--- src/rtl/wash_cycle_timer.sv ---
// wash_cycle_timer: 1 s tick wash-phase sequencer with BCD countdown and per-second billing.
// Billing (debit, start qualification, HOLD, topup) is enabled by defining WASH_BILLING_EN.
module wash_cycle_timer #(
    parameter int CLK_HZ  = 100_000_000,
    parameter int BAL_W   = 11,
    parameter int FILL_S  = 10,
    parameter int WASH_S  = 60,
    parameter int RINSE_S = 30,
    parameter int SPIN_S  = 20,
    parameter int RATE    = 1
) (
    input  logic             i_clk,
    input  logic             i_rst_n,
    input  logic             i_on,
    input  logic             i_start,
    input  logic [BAL_W-1:0] i_bal_in,
    input  logic             i_topup,
    input  logic [BAL_W-1:0] i_topup_amt,
    output logic [BAL_W-1:0] o_bal_out,
    output logic [3:0]       o_d3,
    output logic [3:0]       o_d2,
    output logic [3:0]       o_d1,
    output logic [3:0]       o_d0,
    output logic [2:0]       o_phase,
    output logic [7:0]       o_st_light,
    output logic             o_done,
    output logic             o_hold,
    output logic             o_tick
);
    localparam int PW = $clog2(CLK_HZ);
    localparam logic [PW-1:0] P_MAX = PW'(CLK_HZ - 1);
    localparam logic [13:0] TOT = 14'(FILL_S + WASH_S + RINSE_S + SPIN_S);
    localparam logic signed [BAL_W-1:0] RATE_B = BAL_W'(RATE);
    localparam logic signed [BAL_W-1:0] BAL_MAX = {1'b0, {(BAL_W-1){1'b1}}};
`ifdef WASH_BILLING_EN
    localparam bit BILL = 1'b1;
`else
    localparam bit BILL = 1'b0;
`endif

    typedef enum logic [2:0] {IDLE = 3'd0, FILL, WASH, RINSE, SPIN, DONE, HOLD} phase_t;

    phase_t                  r_phase, r_saved, w_phase_n, w_adv;
    logic [PW-1:0]           r_presc, w_presc_n;
    logic [13:0]             r_rem, r_left, w_rem_n, w_left_n, w_dur;
    logic signed [BAL_W-1:0] r_bal, w_bal_d, w_bal_n;
    logic signed [BAL_W:0]   w_sum;
    logic                    w_run, w_wrap, w_short, w_tick, w_start_ok, w_show0;
    logic [3:0]              w_th, w_hu, w_te, w_un;
    logic [7:0]              w_light_n;

    assign o_phase   = r_phase;
    assign o_bal_out = r_bal;
    assign o_tick    = w_tick;

    always_comb begin
        w_run      = (r_phase >= FILL) && (r_phase <= SPIN) && i_on;
        w_wrap     = w_run && (r_presc == P_MAX);
        w_short    = BILL && (r_bal < RATE_B);
        w_tick     = w_wrap && !w_short;
        w_start_ok = i_start && (r_phase == IDLE || r_phase == DONE) &&
                     (!BILL || $signed(i_bal_in) >= RATE_B);
        w_adv      = phase_t'(r_phase + 3'd1);
        w_dur      = (w_adv == WASH)  ? 14'(WASH_S)  :
                     (w_adv == RINSE) ? 14'(RINSE_S) :
                     (w_adv == SPIN)  ? 14'(SPIN_S)  : 14'd0;
        // debit first, then the saturating topup on the debited value
        w_bal_d    = (BILL && w_tick) ? r_bal - RATE_B : r_bal;
        w_sum      = {w_bal_d[BAL_W-1], w_bal_d} + {1'b0, i_topup_amt};
        w_bal_n    = w_start_ok ? i_bal_in :
                     (!BILL || !i_topup) ? w_bal_d :
                     (w_sum[BAL_W] != w_sum[BAL_W-1]) ? BAL_MAX : w_sum[BAL_W-1:0];
        w_phase_n  = r_phase;
        w_presc_n  = r_presc;
        w_rem_n    = r_rem;
        w_left_n   = r_left;
        if (w_start_ok) begin
            w_phase_n = FILL;
            w_presc_n = '0;
            w_rem_n   = TOT;
            w_left_n  = 14'(FILL_S);
        end else if (r_phase == HOLD) begin
            if (r_bal >= RATE_B) begin
                w_phase_n = r_saved;
                w_presc_n = '0;
            end
        end else if (w_wrap && w_short) begin
            w_phase_n = HOLD;
        end else if (w_run) begin
            w_presc_n = w_wrap ? '0 : r_presc + 1'b1;
            if (w_tick) begin
                w_rem_n   = r_rem - 14'd1;
                w_left_n  = (r_left == 14'd1) ? w_dur : r_left - 14'd1;
                w_phase_n = (r_left == 14'd1) ? w_adv : r_phase;
            end
        end
        w_light_n = (w_phase_n == IDLE) ? 8'hFF : (~(8'h01 << (w_phase_n - 3'd1)) | 8'hC0);
        w_show0   = (r_phase == IDLE) || (r_phase == DONE);
        w_th      = 4'(r_rem / 14'd1000);
        w_hu      = 4'((r_rem / 14'd100) % 14'd10);
        w_te      = 4'((r_rem / 14'd10) % 14'd10);
        w_un      = 4'(r_rem % 14'd10);
    end

    always_ff @(posedge i_clk or negedge i_rst_n) begin
        if (!i_rst_n) begin
            r_phase    <= IDLE;
            r_saved    <= IDLE;
            r_presc    <= '0;
            r_rem      <= '0;
            r_left     <= '0;
            r_bal      <= '0;
            o_d3       <= 4'd11;
            o_d2       <= 4'd11;
            o_d1       <= 4'd11;
            o_d0       <= 4'd0;
            o_st_light <= 8'hFF;
            o_done     <= 1'b0;
            o_hold     <= 1'b0;
        end else begin
            r_phase    <= w_phase_n;
            r_saved    <= (r_phase != HOLD) ? r_phase : r_saved;
            r_presc    <= w_presc_n;
            r_rem      <= w_rem_n;
            r_left     <= w_left_n;
            r_bal      <= w_bal_n;
            o_d3       <= (w_show0 || w_th == 4'd0) ? 4'd11 : w_th;
            o_d2       <= (w_show0 || (w_th == 4'd0 && w_hu == 4'd0)) ? 4'd11 : w_hu;
            o_d1       <= (w_show0 || (w_th == 4'd0 && w_hu == 4'd0 && w_te == 4'd0)) ? 4'd11 : w_te;
            o_d0       <= w_show0 ? 4'd0 : w_un;
            o_st_light <= w_light_n;
            o_done     <= (w_phase_n == DONE);
            o_hold     <= (w_phase_n == HOLD);
        end
    end
endmodule

--- config.mk ---
export PLATFORM = ihp-sg13g2
export DESIGN_NAME = wash_cycle_timer
export DESIGN_NICKNAME = d
export VERILOG_FILES = /design/src/rtl/wash_cycle_timer.sv
export SDC_FILE = /design/constraint.sdc
export NUM_CORES = 1
export LEC_CHECK = 0
export BUFFER_PORTS_ARGS = -buffer_cell sg13g2_buf_2
export CELL_PAD_IN_SITES_DETAIL_PLACEMENT = 1
export CELL_PAD_IN_SITES_GLOBAL_PLACEMENT = 1
export CORE_MARGIN = 24
export CORE_UTILIZATION = 44
export DETAILED_ROUTE_END_ITERATION = 16
export PLACE_DENSITY = 0.82
export SYNTH_ARGS = -nofsm -noshare
export SYNTH_HDL_FRONTEND = slang
export SYNTH_SLANG_ARGS = --single-unit
--- constraint.sdc ---
create_clock -name i_clk -period 2.6 [get_ports i_clk]
set_input_delay 0.26 -clock i_clk [delete_from_list [all_inputs] [get_ports i_clk]]
set_output_delay 0.26 -clock i_clk [all_outputs]
set_load 0.05 [all_outputs]
==> impl_metrics.toml, run 1 <==
[place]
portBuffers = 53
placed_cell_area_um2 = 16900
gp_congestion = 0.501
dpl.hpwl_um = 31300

[route]
drc = 0
wl_metal3_um = 19900
wl_metal4_um = 10000
top_layer = "Metal5"
drt-metal2-wl_um = 27500
ant_nets = 0
wl_um = 57600
drt_iter0_markers = 1282
drt-wirelength-per-cell_um = 37.0
via_count = 11700
via_per_inst = 7.51
firstDrtPassIters = 5

[worst_setup_path]
cpPeakStageDelay_ns = 0.26
cp-end-kind = "flip-flop"
crit_path_top_delay_cell = "a221oi_1"
timing.rr.start = "r_rem[8]"
r2r_slack_ns = -0.92
cp_data_arrival_time_ns = 3.66
start_kind = "flip-flop"
path_cells = "nor2b_2, xnor2_1, a221oi_1, o21ai_1, buf_1, nor2_1, a221oi_1, buf_2, buf_1, a21oi_1, a221oi_1, buf_2, nand2_1, o21ai_1, buf_2, nand2_2, a221oi_1, a21o_2, buf_2, nor2_2, nor4_2"
crit_fanout = 6
critical_path_class = "reg -> reg"
critPathRequiredTime_ns = 2.74
crit_path_start = "r_rem[8]"

[timing]
setup_slack_ns = -0.916
maxSlewViolCount = 0
relSlewSlack_pct = 81.1
setup_violations = 14
fin_skew_ns = 0.0175
max_freq_ghz = 0.284
rsz0062_at_grt = "true"
worst_slew_pin_slew_ns = 0.474
period_share_pct = 135
hold_viol_final = 0
fin_hold_ws_ns = 0.130
min_period_ns = 3.52
drv_fanout = 1

[cells_and_area]
syn2layout_area_growth_pct = 28.4
final_util_pct = 57.5
finalNetCount = 1568
antenna_cells = 0
layout-drive-gt1-share_pct = 17.2
design_area_um2 = 19200

[power_and_ir_drop]
leakagePower_nw = 805
power_density_nw_per_um2 = 296
peakVddDrop_v = 0.00737

[run_status]
violations = "max-fanout violations, negative setup slack"
status = "finished with violations"

[clocking]
clk_latency_ns = 0.31
cts_tree = "built"
hold_buffers = 0
cts.htree.levels = 4
clk_pin_slew_ns = 0.03
cts-root-buf = "buf_8"
clock_path_buffers = 2
cts_made_buffers = 17
cts.sinks = 96

[yosys]
yosys-top-cells-area = "dfrbpq_1 31%, o21ai_1 6.9%, nor2_1 5.5%, a21oi_1 5.3%, nand2_1 4.4%"
synth_seq_cells = 96
yosys.cell_count.top_type = "o21ai_1"
seq_area_frac_synth_pct = 31.5
yosys-top-cells-count = "114 x o21ai_1, 113 x nor2_1, 96 x dfrbpq_1"
ys.flop_type = "dfrbpq_1"
yosysTopAreaCell = "dfrbpq_1"
ys_types = 40
syn_area_um2 = 14900
syn_area_per_cell_um2 = 13.3
synth_top_area_share_pct = 31.5
synth_cells = 1122
synth_warnings = 1

[worst_hold_path]
worstHoldPathType = "in -> reg"
hold_path_startpoint = "i_bal_in[10]"

[die]
fp.dieArea_um2 = 53900
coreArea_um2 = 33400
rows = 48
die_h_um = 232
die_x_um = 232
initial_core_util_pct = 44.8
ioPinCount = 68
tapCellCount = 0

[grt]
antenna_found_initial = 0
grt_pass1_wl_um = 75400
grt_usage_pct = 11.9
grt_max_degree = 17
grt_pass1_vias = 10200
grt-ovfl-total = 0

[run]
drv_cap = 0
-- routing by layer --
metal / vias up / global-route usage [%]
Metal5: - / 0
Metal4: 20 / 1.62
Metal3: 1205 / 15.3
Metal2: 5593 / 32.9
Metal1: 4849 / -
-- sequential cells by signal, indices dropped and copies added (netlist names) --
| register | count |
|---|---|
| r_presc | 27 |
| o_phase | 3 |
| o_done | 1 |
| o_hold | 1 |
| r_saved | 3 |
| r_rem | 14 |
| o_d3 | 4 |
| o_d1 | 4 |
| o_st_light | 6 |
| r_left | 14 |
| o_bal_out | 11 |
| o_d0 | 4 |
| o_d2 | 4 |
-- through the flow --
step	TNS, ns	power (W)	setup slack (ns)	std cells
after global placement	-2.38	0.00373	-0.315	1419
final	-8.51	0.00568	-0.916	1554
after global routing	-10.44	0.00585	-1.01	1554
after floorplan	-0.539	0.00330	-0.153	1123
after CTS	-2.43	0.00540	-0.310	1502
after detailed placement	-3.65	0.00379	-0.465	1419
-- cell type report --
class / instances / area (um2)
multi-input cells: 859 / 8910
repair buffers: 522 / 4440
flip-flops and latches: 96 / 4710
tie cells: 2 / 14.5
fillers: 2480 / 14200
inverters: 43 / 238
clock buffers: 32 / 858
-- worst max-delay path: cells and delay by family (launching register included) --
| family | cells | cell delay, ns |
|---|---|---|
| AO/OA/AOI/OAI | 8 | 1.53 |
| buffers and inverters | 6 | 0.84 |
| AND/OR/NAND/NOR | 6 | 0.60 |
| flip-flops | 1 | 0.23 |
| XOR/XNOR | 1 | 0.12 |
-- cells in the final DEF (no fill, tap or decap), types with 4 or more instances in the layout --
cell	netlist	routed
nand3_1	61	61
or4_1	7	7
or3_1	11	11
xnor2_1	28	28
nor3_1	37	29
o21ai_1	114	114
and2_1	36	32
a21oi_1	87	68
nor4_2	6	12
a22oi_1	28	28
nand2_2	5	12
nor2_2	6	13
and4_1	13	12
nor2_1	113	106
or2_1	15	15
buf_1	70	385
dfrbpq_2	0	6
dfrbpq_1	96	90
a221oi_1	33	33
nand2_1	91	84
nor4_1	16	10
nor2b_1	11	10
buf_2	24	118
a21o_1	26	23
a21o_2	1	4
and3_1	13	13
and2_2	0	4
nand2b_1	29	28
buf_4	13	13
nor3_2	3	11
buf_16	4	16
nand4_1	15	15
a21oi_2	6	25
inv_1	42	41
xor2_1	16	16
nand3b_1	10	10
mux2_1	18	16
buf_8	12	22
-- cell families (layout without fill, tap and decap cells) --
logic type,after synthesis,in the layout,synth area share (%)
XOR/XNOR,44,44,4.28
AO/OA/AOI/OAI,295,295,20.3
buffers and inverters,166,597,10.8
multiplexers,18,18,2.19
other,1,2,0.0486
flip-flops,96,96,31.5
AND/OR/NAND/NOR,502,502,30.8
-- report_power, final --
group,internal [W],total (W),switching (W)
combinational,0.000664,0.00181,0.00115
clock,0.000987,0.00148,0.000496
sequential,0.00226,0.00238,0.000123
total,0.00391,0.00568,0.00177
-- path summary, 6_finish.rpt --
| path | end | cells after the start |
|---|---|---|
| worst max register to register | o_d2[1] | 21 |
| max in group asynchronous | o_d3[3] | 4 |
| min in group asynchronous | o_st_light[5] | 1 |
| worst min-delay path | o_bal_out[10] | 3 |
| worst max-delay path | o_d2[1] | 21 |
| worst min register to register | r_presc[26] | 1 |
-- repair_timing --
item / 4_1_cts / 5_1_grt
setup buffers: 52 / 58
resized for setup: 81 / 56
setup endpoints to repair: 14 / 29
pin swaps: 52 / 63
Note: power is estimated with default switching activity, not from simulation.
==> run 2, diff against run 1 <==
==> constraint.sdc (replaced) <==
create_clock -name i_clk -period 2.6 [get_ports i_clk]
set_input_delay 0.52 -clock i_clk [delete_from_list [all_inputs] [get_ports i_clk]]
set_output_delay 0.52 -clock i_clk [all_outputs]
set_load 0.05 [all_outputs]
==> impl_metrics.toml, run 2 (same netlist as run 1, synthesis figures left out) <==
[route]
drc = 0
wl_um = 45000
drt_iter0_markers = 729
firstDrtPassIters = 5
drt-wirelength-per-cell_um = 29.8
via_count = 10100
ant_nets = 0
via_per_inst = 6.69

[die]
rows = 48
die_h_um = 232
initial_core_util_pct = 44.8
coreArea_um2 = 33400
ioPinCount = 68
tapCellCount = 0
die_x_um = 232
fp.dieArea_um2 = 53900

[worst_setup_path]
cp-end-kind = "flip-flop"
crit_path_top_delay_cell = "or4_1"
r2r_slack_ns = -0.50
crit_path_start = "r_rem[12]"
crit_buf_inv = 6
cp_data_arrival_time_ns = 3.28
critPathRequiredTime_ns = 2.78
path_common_cell = "buf_1"
start_kind = "flip-flop"
reg2regPathDepth = 21
critical_path_class = "reg -> reg"
critPathCapture = "o_d1[3]"
path_depth = 21
crit_fanout = 8
crit_family = "simple AND/OR/NAND/NOR gates"
path_cells = "buf_2, nor2b_2, buf_1, xnor2_1, a22oi_1, nand2_2, buf_1, nor3_1, a21oi_2, a21oi_2, buf_1, nand3b_1, buf_1, and4_1, buf_2, a21oi_1, a22oi_1, nand3_1, nand4_1, or4_1, and3_1"
rr_endpoint = "o_d1[3]"
cpPeakStageDelay_ns = 0.25
timing.rr.start = "r_rem[12]"

[grt]
antenna_found_initial = 0
grt-ovfl-total = 0
grt_pass1_vias = 9780
grt_max_degree = 17
grt_usage_pct = 10.4
grt_pass1_wl_um = 67200

[place]
dp_cells = 1421
gp_congestion = 0.500
dp_slack_ns = -0.550
dpl.hpwl_um = 31100
portBuffers = 53

[cells_and_area]
largest_register_ffs = 27
layout-drive-gt1-share_pct = 15.7
layout_commonest_cell = "buf_1"
syn2layout_area_growth_pct = 24.9
finalNetCount = 1527
layout_common_cells = "352 x buf_1, 120 x buf_2, 114 x o21ai_1"
fin_cells = 1513
final_util_pct = 55.9
largest_registers = "r_presc x27, r_left x14, r_rem x14"
antenna_cells = 0
regMostFlops = "r_presc"

[timing]
period_share_pct = 119
maxSlewViolCount = 0
setup_violations = 14
hold_viol_final = 0
worst_slew_pin_slew_ns = 0.405
rsz0062_at_grt = "true"
relSlewSlack_pct = 83.8
fin_skew_ns = 0.0109
max_freq_ghz = 0.323
min_period_ns = 3.10
drv_fanout = 1
setup_slack_ns = -0.498
final.setup.tns_ns = -4.45

[clocking]
cts.sinks = 96
cts-root-buf = "buf_8"
clk_latency_ns = 0.30
hold_buffers = 0
clock_path_buffers = 2
cts_made_buffers = 17
cts_tree = "built"
cts.htree.levels = 4
clk_pin_slew_ns = 0.03

[power_and_ir_drop]
leakagePower_nw = 842
sequentialPowerShare_pct = 43.5
peakVddDrop_v = 0.00473
internal_power_w = 0.00385
power_density_nw_per_um2 = 292
switchingPower_w = 0.00161
comb_power_share_pct = 29.3
switching_share_pct = 29.5
pwr-share-clk_pct = 27.3

[run]
drv_cap = 0

[run_status]
status = "finished with violations"
violations = "max-fanout violations, negative setup slack"

[worst_hold_path]
worstHoldPathType = "reg -> reg"
[run 2: changes by cell type in the layout (fill, tap and decap cells not counted), sizes merged]
cell / change
buf: -41
[run 2: routing by layer]
metal   vias to the layer above  share of wire [%]  wire [um]  global-route usage, %
Metal4                        4                9.1       4100                  0.507
Metal5                        -              0.071         32                      0
Metal1                     4766                  -          -                      -
Metal2                     4800                 53      24000                   28.7
Metal3                      551                 37      16900                   13.9
[run 2: worst min-delay path by stage]
stage	from	to	slack, ns	cells past startpoint
after floorplan	r_presc[13]	r_presc[13]	0.27	2
after global placement	r_presc[13]	r_presc[13]	0.28	2
after detailed placement	r_saved[2]	r_saved[2]	0.29	2
after CTS	r_presc[26]	r_presc[26]	0.30	1
after global routing	r_presc[26]	r_presc[26]	0.32	1
final	r_presc[26]	r_presc[26]	0.30	1
[run 2: what timing repair did]
action	in CTS	in global routing
setup buffers	36	32
endpoints found under the setup margin	14	15
pin swaps	40	47
endpoints found under the hold margin	0	0
resized for setup	58	34
[run 2: stage by stage]
stage               total power [W]  hold WS, ns  instance area (um2)
floorplan                   0.00330        0.266                15000
global placement            0.00373        0.281                17000
detailed placement          0.00380        0.290                17000
CTS                         0.00536        0.299                18300
global route                0.00565        0.321                18700
finish                      0.00545        0.298                18700
[run 2: area by class of cell]
class | instances | area [um2]
inverters | 43 | 236
multi-input cells | 859 | 8820
repair buffers | 481 | 4020
fillers | 2478 | 14700
flip-flops and latches | 96 | 4710
tie cells | 2 | 14.5
clock buffers | 32 | 858
[run 2: power groups by stage]
| stage | Clock, W | Sequential (W) | Combinational (W) |
|---|---|---|---|
| final | 0.00149 | 0.00237 | 0.00160 |
| after global routing | 0.00156 | 0.00239 | 0.00170 |
| after CTS | 0.00149 | 0.00236 | 0.00151 |
| after detailed placement | 0 | 0.00238 | 0.00142 |
| after global placement | 0 | 0.00236 | 0.00136 |
| after floorplan | 0 | 0.00248 | 0.000814 |
[run 2: worst register-to-register path, delay by kind of cell, from the launching register on]
kind | cells | stage delay, ns
AND/OR/NAND/NOR | 9 | 1.28
buffers and inverters | 6 | 0.70
AO/OA/AOI/OAI | 5 | 0.70
flip-flops | 1 | 0.24
XOR/XNOR | 1 | 0.06
==> run 3, diff against run 2 <==
--- a/config.mk
+++ b/config.mk
@@ -9,9 +9,9 @@
 export CELL_PAD_IN_SITES_DETAIL_PLACEMENT = 1
 export CELL_PAD_IN_SITES_GLOBAL_PLACEMENT = 1
 export CORE_MARGIN = 24
-export CORE_UTILIZATION = 44
+export CORE_UTILIZATION = 48
 export DETAILED_ROUTE_END_ITERATION = 16
-export PLACE_DENSITY = 0.82
+export PLACE_DENSITY = 0.85
 export SYNTH_ARGS = -nofsm -noshare
 export SYNTH_HDL_FRONTEND = slang
 export SYNTH_SLANG_ARGS = --single-unit
==> constraint.sdc (replaced) <==
create_clock -name i_clk -period 3.1 [get_ports i_clk]
set_input_delay 0.62 -clock i_clk [delete_from_list [all_inputs] [get_ports i_clk]]
set_output_delay 0.62 -clock i_clk [all_outputs]
set_load 0.05 [all_outputs]
==> impl_metrics.toml, run 3 (same netlist as run 1, synthesis figures left out) <==
[clocking]
clk_pin_slew_ns = 0.03
clk_latency_ns = 0.30
cts.sinks = 96
hold_buffers = 0
clock_path_buffers = 2
cts_tree = "built"
cts-root-buf = "buf_8"
cts.htree.levels = 4
cts_made_buffers = 17

[route]
drc = 0
drt_iter0_markers = 579
firstDrtPassIters = 5
via_count = 8936
drt-wirelength-per-cell_um = 28.8
wl_um = 37500
ant_nets = 0
wl_metal3_um = 14500
drt-metal2-wl_um = 21100
via_per_inst = 6.87
wl_metal4_um = 1730

[power_and_ir_drop]
power_density_nw_per_um2 = 255
sequentialPowerShare_pct = 46.1
pwr-share-clk_pct = 26.6
switching_share_pct = 28.1
internal_power_w = 0.00309
leakagePower_nw = 805
comb_power_share_pct = 27.3
peakVddDrop_v = 0.00656
power_w = 0.00429
switchingPower_w = 0.00121

[cells_and_area]
layout_commonest_cell = "buf_1"
finalNetCount = 1329
regMostFlops = "r_presc"
syn2layout_area_growth_pct = 12.9
antenna_cells = 0
layout-drive-gt1-share_pct = 15.0
layout_common_cells = "175 x buf_1, 114 x o21ai_1, 110 x nor2_1"
largest_registers = "r_presc x27, r_left x14, r_rem x14"
largest_register_ffs = 27
fillers = 2228

[worst_setup_path]
crit_family = "compound AO/OA/AOI/OAI gates"
start_kind = "flip-flop"
cpPeakStageDelay_ns = 0.23
path_depth = 21
crit_buf_inv = 6
crit_path_top_delay_cell = "dfrbpq_2"
timing.rr.start = "r_rem[8]"
path_cells = "nor2b_2, xnor2_1, a221oi_1, o21ai_1, buf_2, o21ai_1, buf_2, buf_1, and2_2, nor3_1, a21o_1, a221oi_1, o21ai_1, buf_1, buf_2, a21o_1, a22oi_1, nand4_1, buf_2, or4_1, and3_1"
cp_data_arrival_time_ns = 3.27
cp-end-kind = "flip-flop"
critPathRequiredTime_ns = 3.28
path_common_cell = "buf_2"
critical_path_class = "reg -> reg"
reg2regPathDepth = 21
crit_fanout = 7
crit_path_start = "r_rem[8]"

[timing]
setup_violations = 0
drv_fanout = 1
fin_skew_ns = 0.00981
setup_slack_ns = 0.00815
period_share_pct = 99.7
maxSlewViolCount = 0
worst_slew_pin_slew_ns = 0.419
relSlewSlack_pct = 83.3
final.setup.tns_ns = 0
min_period_ns = 3.09
hold_viol_final = 0
max_freq_ghz = 0.323
rsz0062_at_grt = "true"

[worst_hold_path]
whs_path_depth = 2
worstHoldPathType = "reg -> reg"
hold_path_startpoint = "r_saved[2]"

[run_status]
violations = "max-fanout violations"
status = "finished with violations"

[place]
portBuffers = 53
gp_congestion = 0.501
dpl.hpwl_um = 27200
dp_slack_ns = 0.000414

[grt]
antenna_found_initial = 0
grt-ovfl-total = 0
grt_pass1_wl_um = 55600
grt_pass1_vias = 8431
grt_max_degree = 17
grt_usage_pct = 9.03

[die]
die_x_um = 224
coreArea_um2 = 30600
fp.dieArea_um2 = 50400
initial_core_util_pct = 48.8
die_h_um = 224
tapCellCount = 0
rows = 46
ioPinCount = 68

[run]
drv_cap = 0
==> run 3: cell count changes in the layout (fill, tap and decap cells not counted), moves of 3 or more <==
cell,previous run,this run
nand2b_2,3,0
a21oi_1,77,80
buf_1,352,175
nand2_2,11,8
nor2b_2,3,6
a21oi_2,16,13
buf_4,9,6
buf_8,16,8
nand2b_1,26,29
nand2_1,85,88
buf_2,120,95
nor2b_1,10,7
==> run 3: path summary, 6_finish.rpt <==
kind / to / slack, ns
min in group asynchronous: r_left[9] / 0.58
max: o_d1[3] / 0.008
min: r_saved[2] / 0.30
min reg2reg: r_saved[2] / 0.30
max in group asynchronous: o_d0[2] / 1.67
max reg2reg: o_d1[3] / 0.008
==> run 3: layer usage <==
metal | vias up | part of all wire (%) | GRT usage [%]
Metal2 | 4269 | 56 | 24.8
Metal5 | - | 0.12 | 0
Metal4 | 3 | 4.6 | 0.129
Metal1 | 4346 | - | -
Metal3 | 318 | 39 | 12.6
==> run 3: power by group through the flow <==
stage	clock network (W)	logic, W	registers (W)
floorplan	0	0.000677	0.00208
global placement	0	0.00104	0.00198
detailed placement	0	0.00107	0.00199
CTS	0.00116	0.00109	0.00198
global route	0.00120	0.00126	0.00199
finish	0.00114	0.00117	0.00198
==> run 3: area by class of cell <==
type / count / area [um2] / share of cell area (%)
Tie cell: 2 / 14.5 / 0.0861
Clock buffer: 17 / 749 / 4.45
Timing Repair Buffer: 283 / 2380 / 14.1
Inverter: 43 / 238 / 1.41
Multi-Input combinational cell: 859 / 8760 / 51.9
Sequential cell: 96 / 4710 / 28.0
==> run 3: timing repair <==
action,in CTS,in global routing
endpoints found under the setup margin,2,10
hold endpoints to repair,0,0
setup buffers,1,65
cloned,0,0
resized for setup,0,62
pin swaps,1,48
==> run 3: through the flow <==
stage	instances	util [%]	hold slack, ns	area (um2)
global placement	1217	50.1	0.279	15300
finish	1300	55.0	0.296	16900
floorplan	1123	-	0.266	14900
CTS	1235	52.6	0.298	16100
detailed placement	1217	50.1	0.291	15300
global route	1300	55.0	0.323	16900
==> run 3: tightest hold or removal path, delay by kind of cell (launching register included) <==
family,cells,cell delay [ns]
AOI/OAI and AO/OA,1,0.05
buffers and inverters,1,0.03
DFF,1,0.18
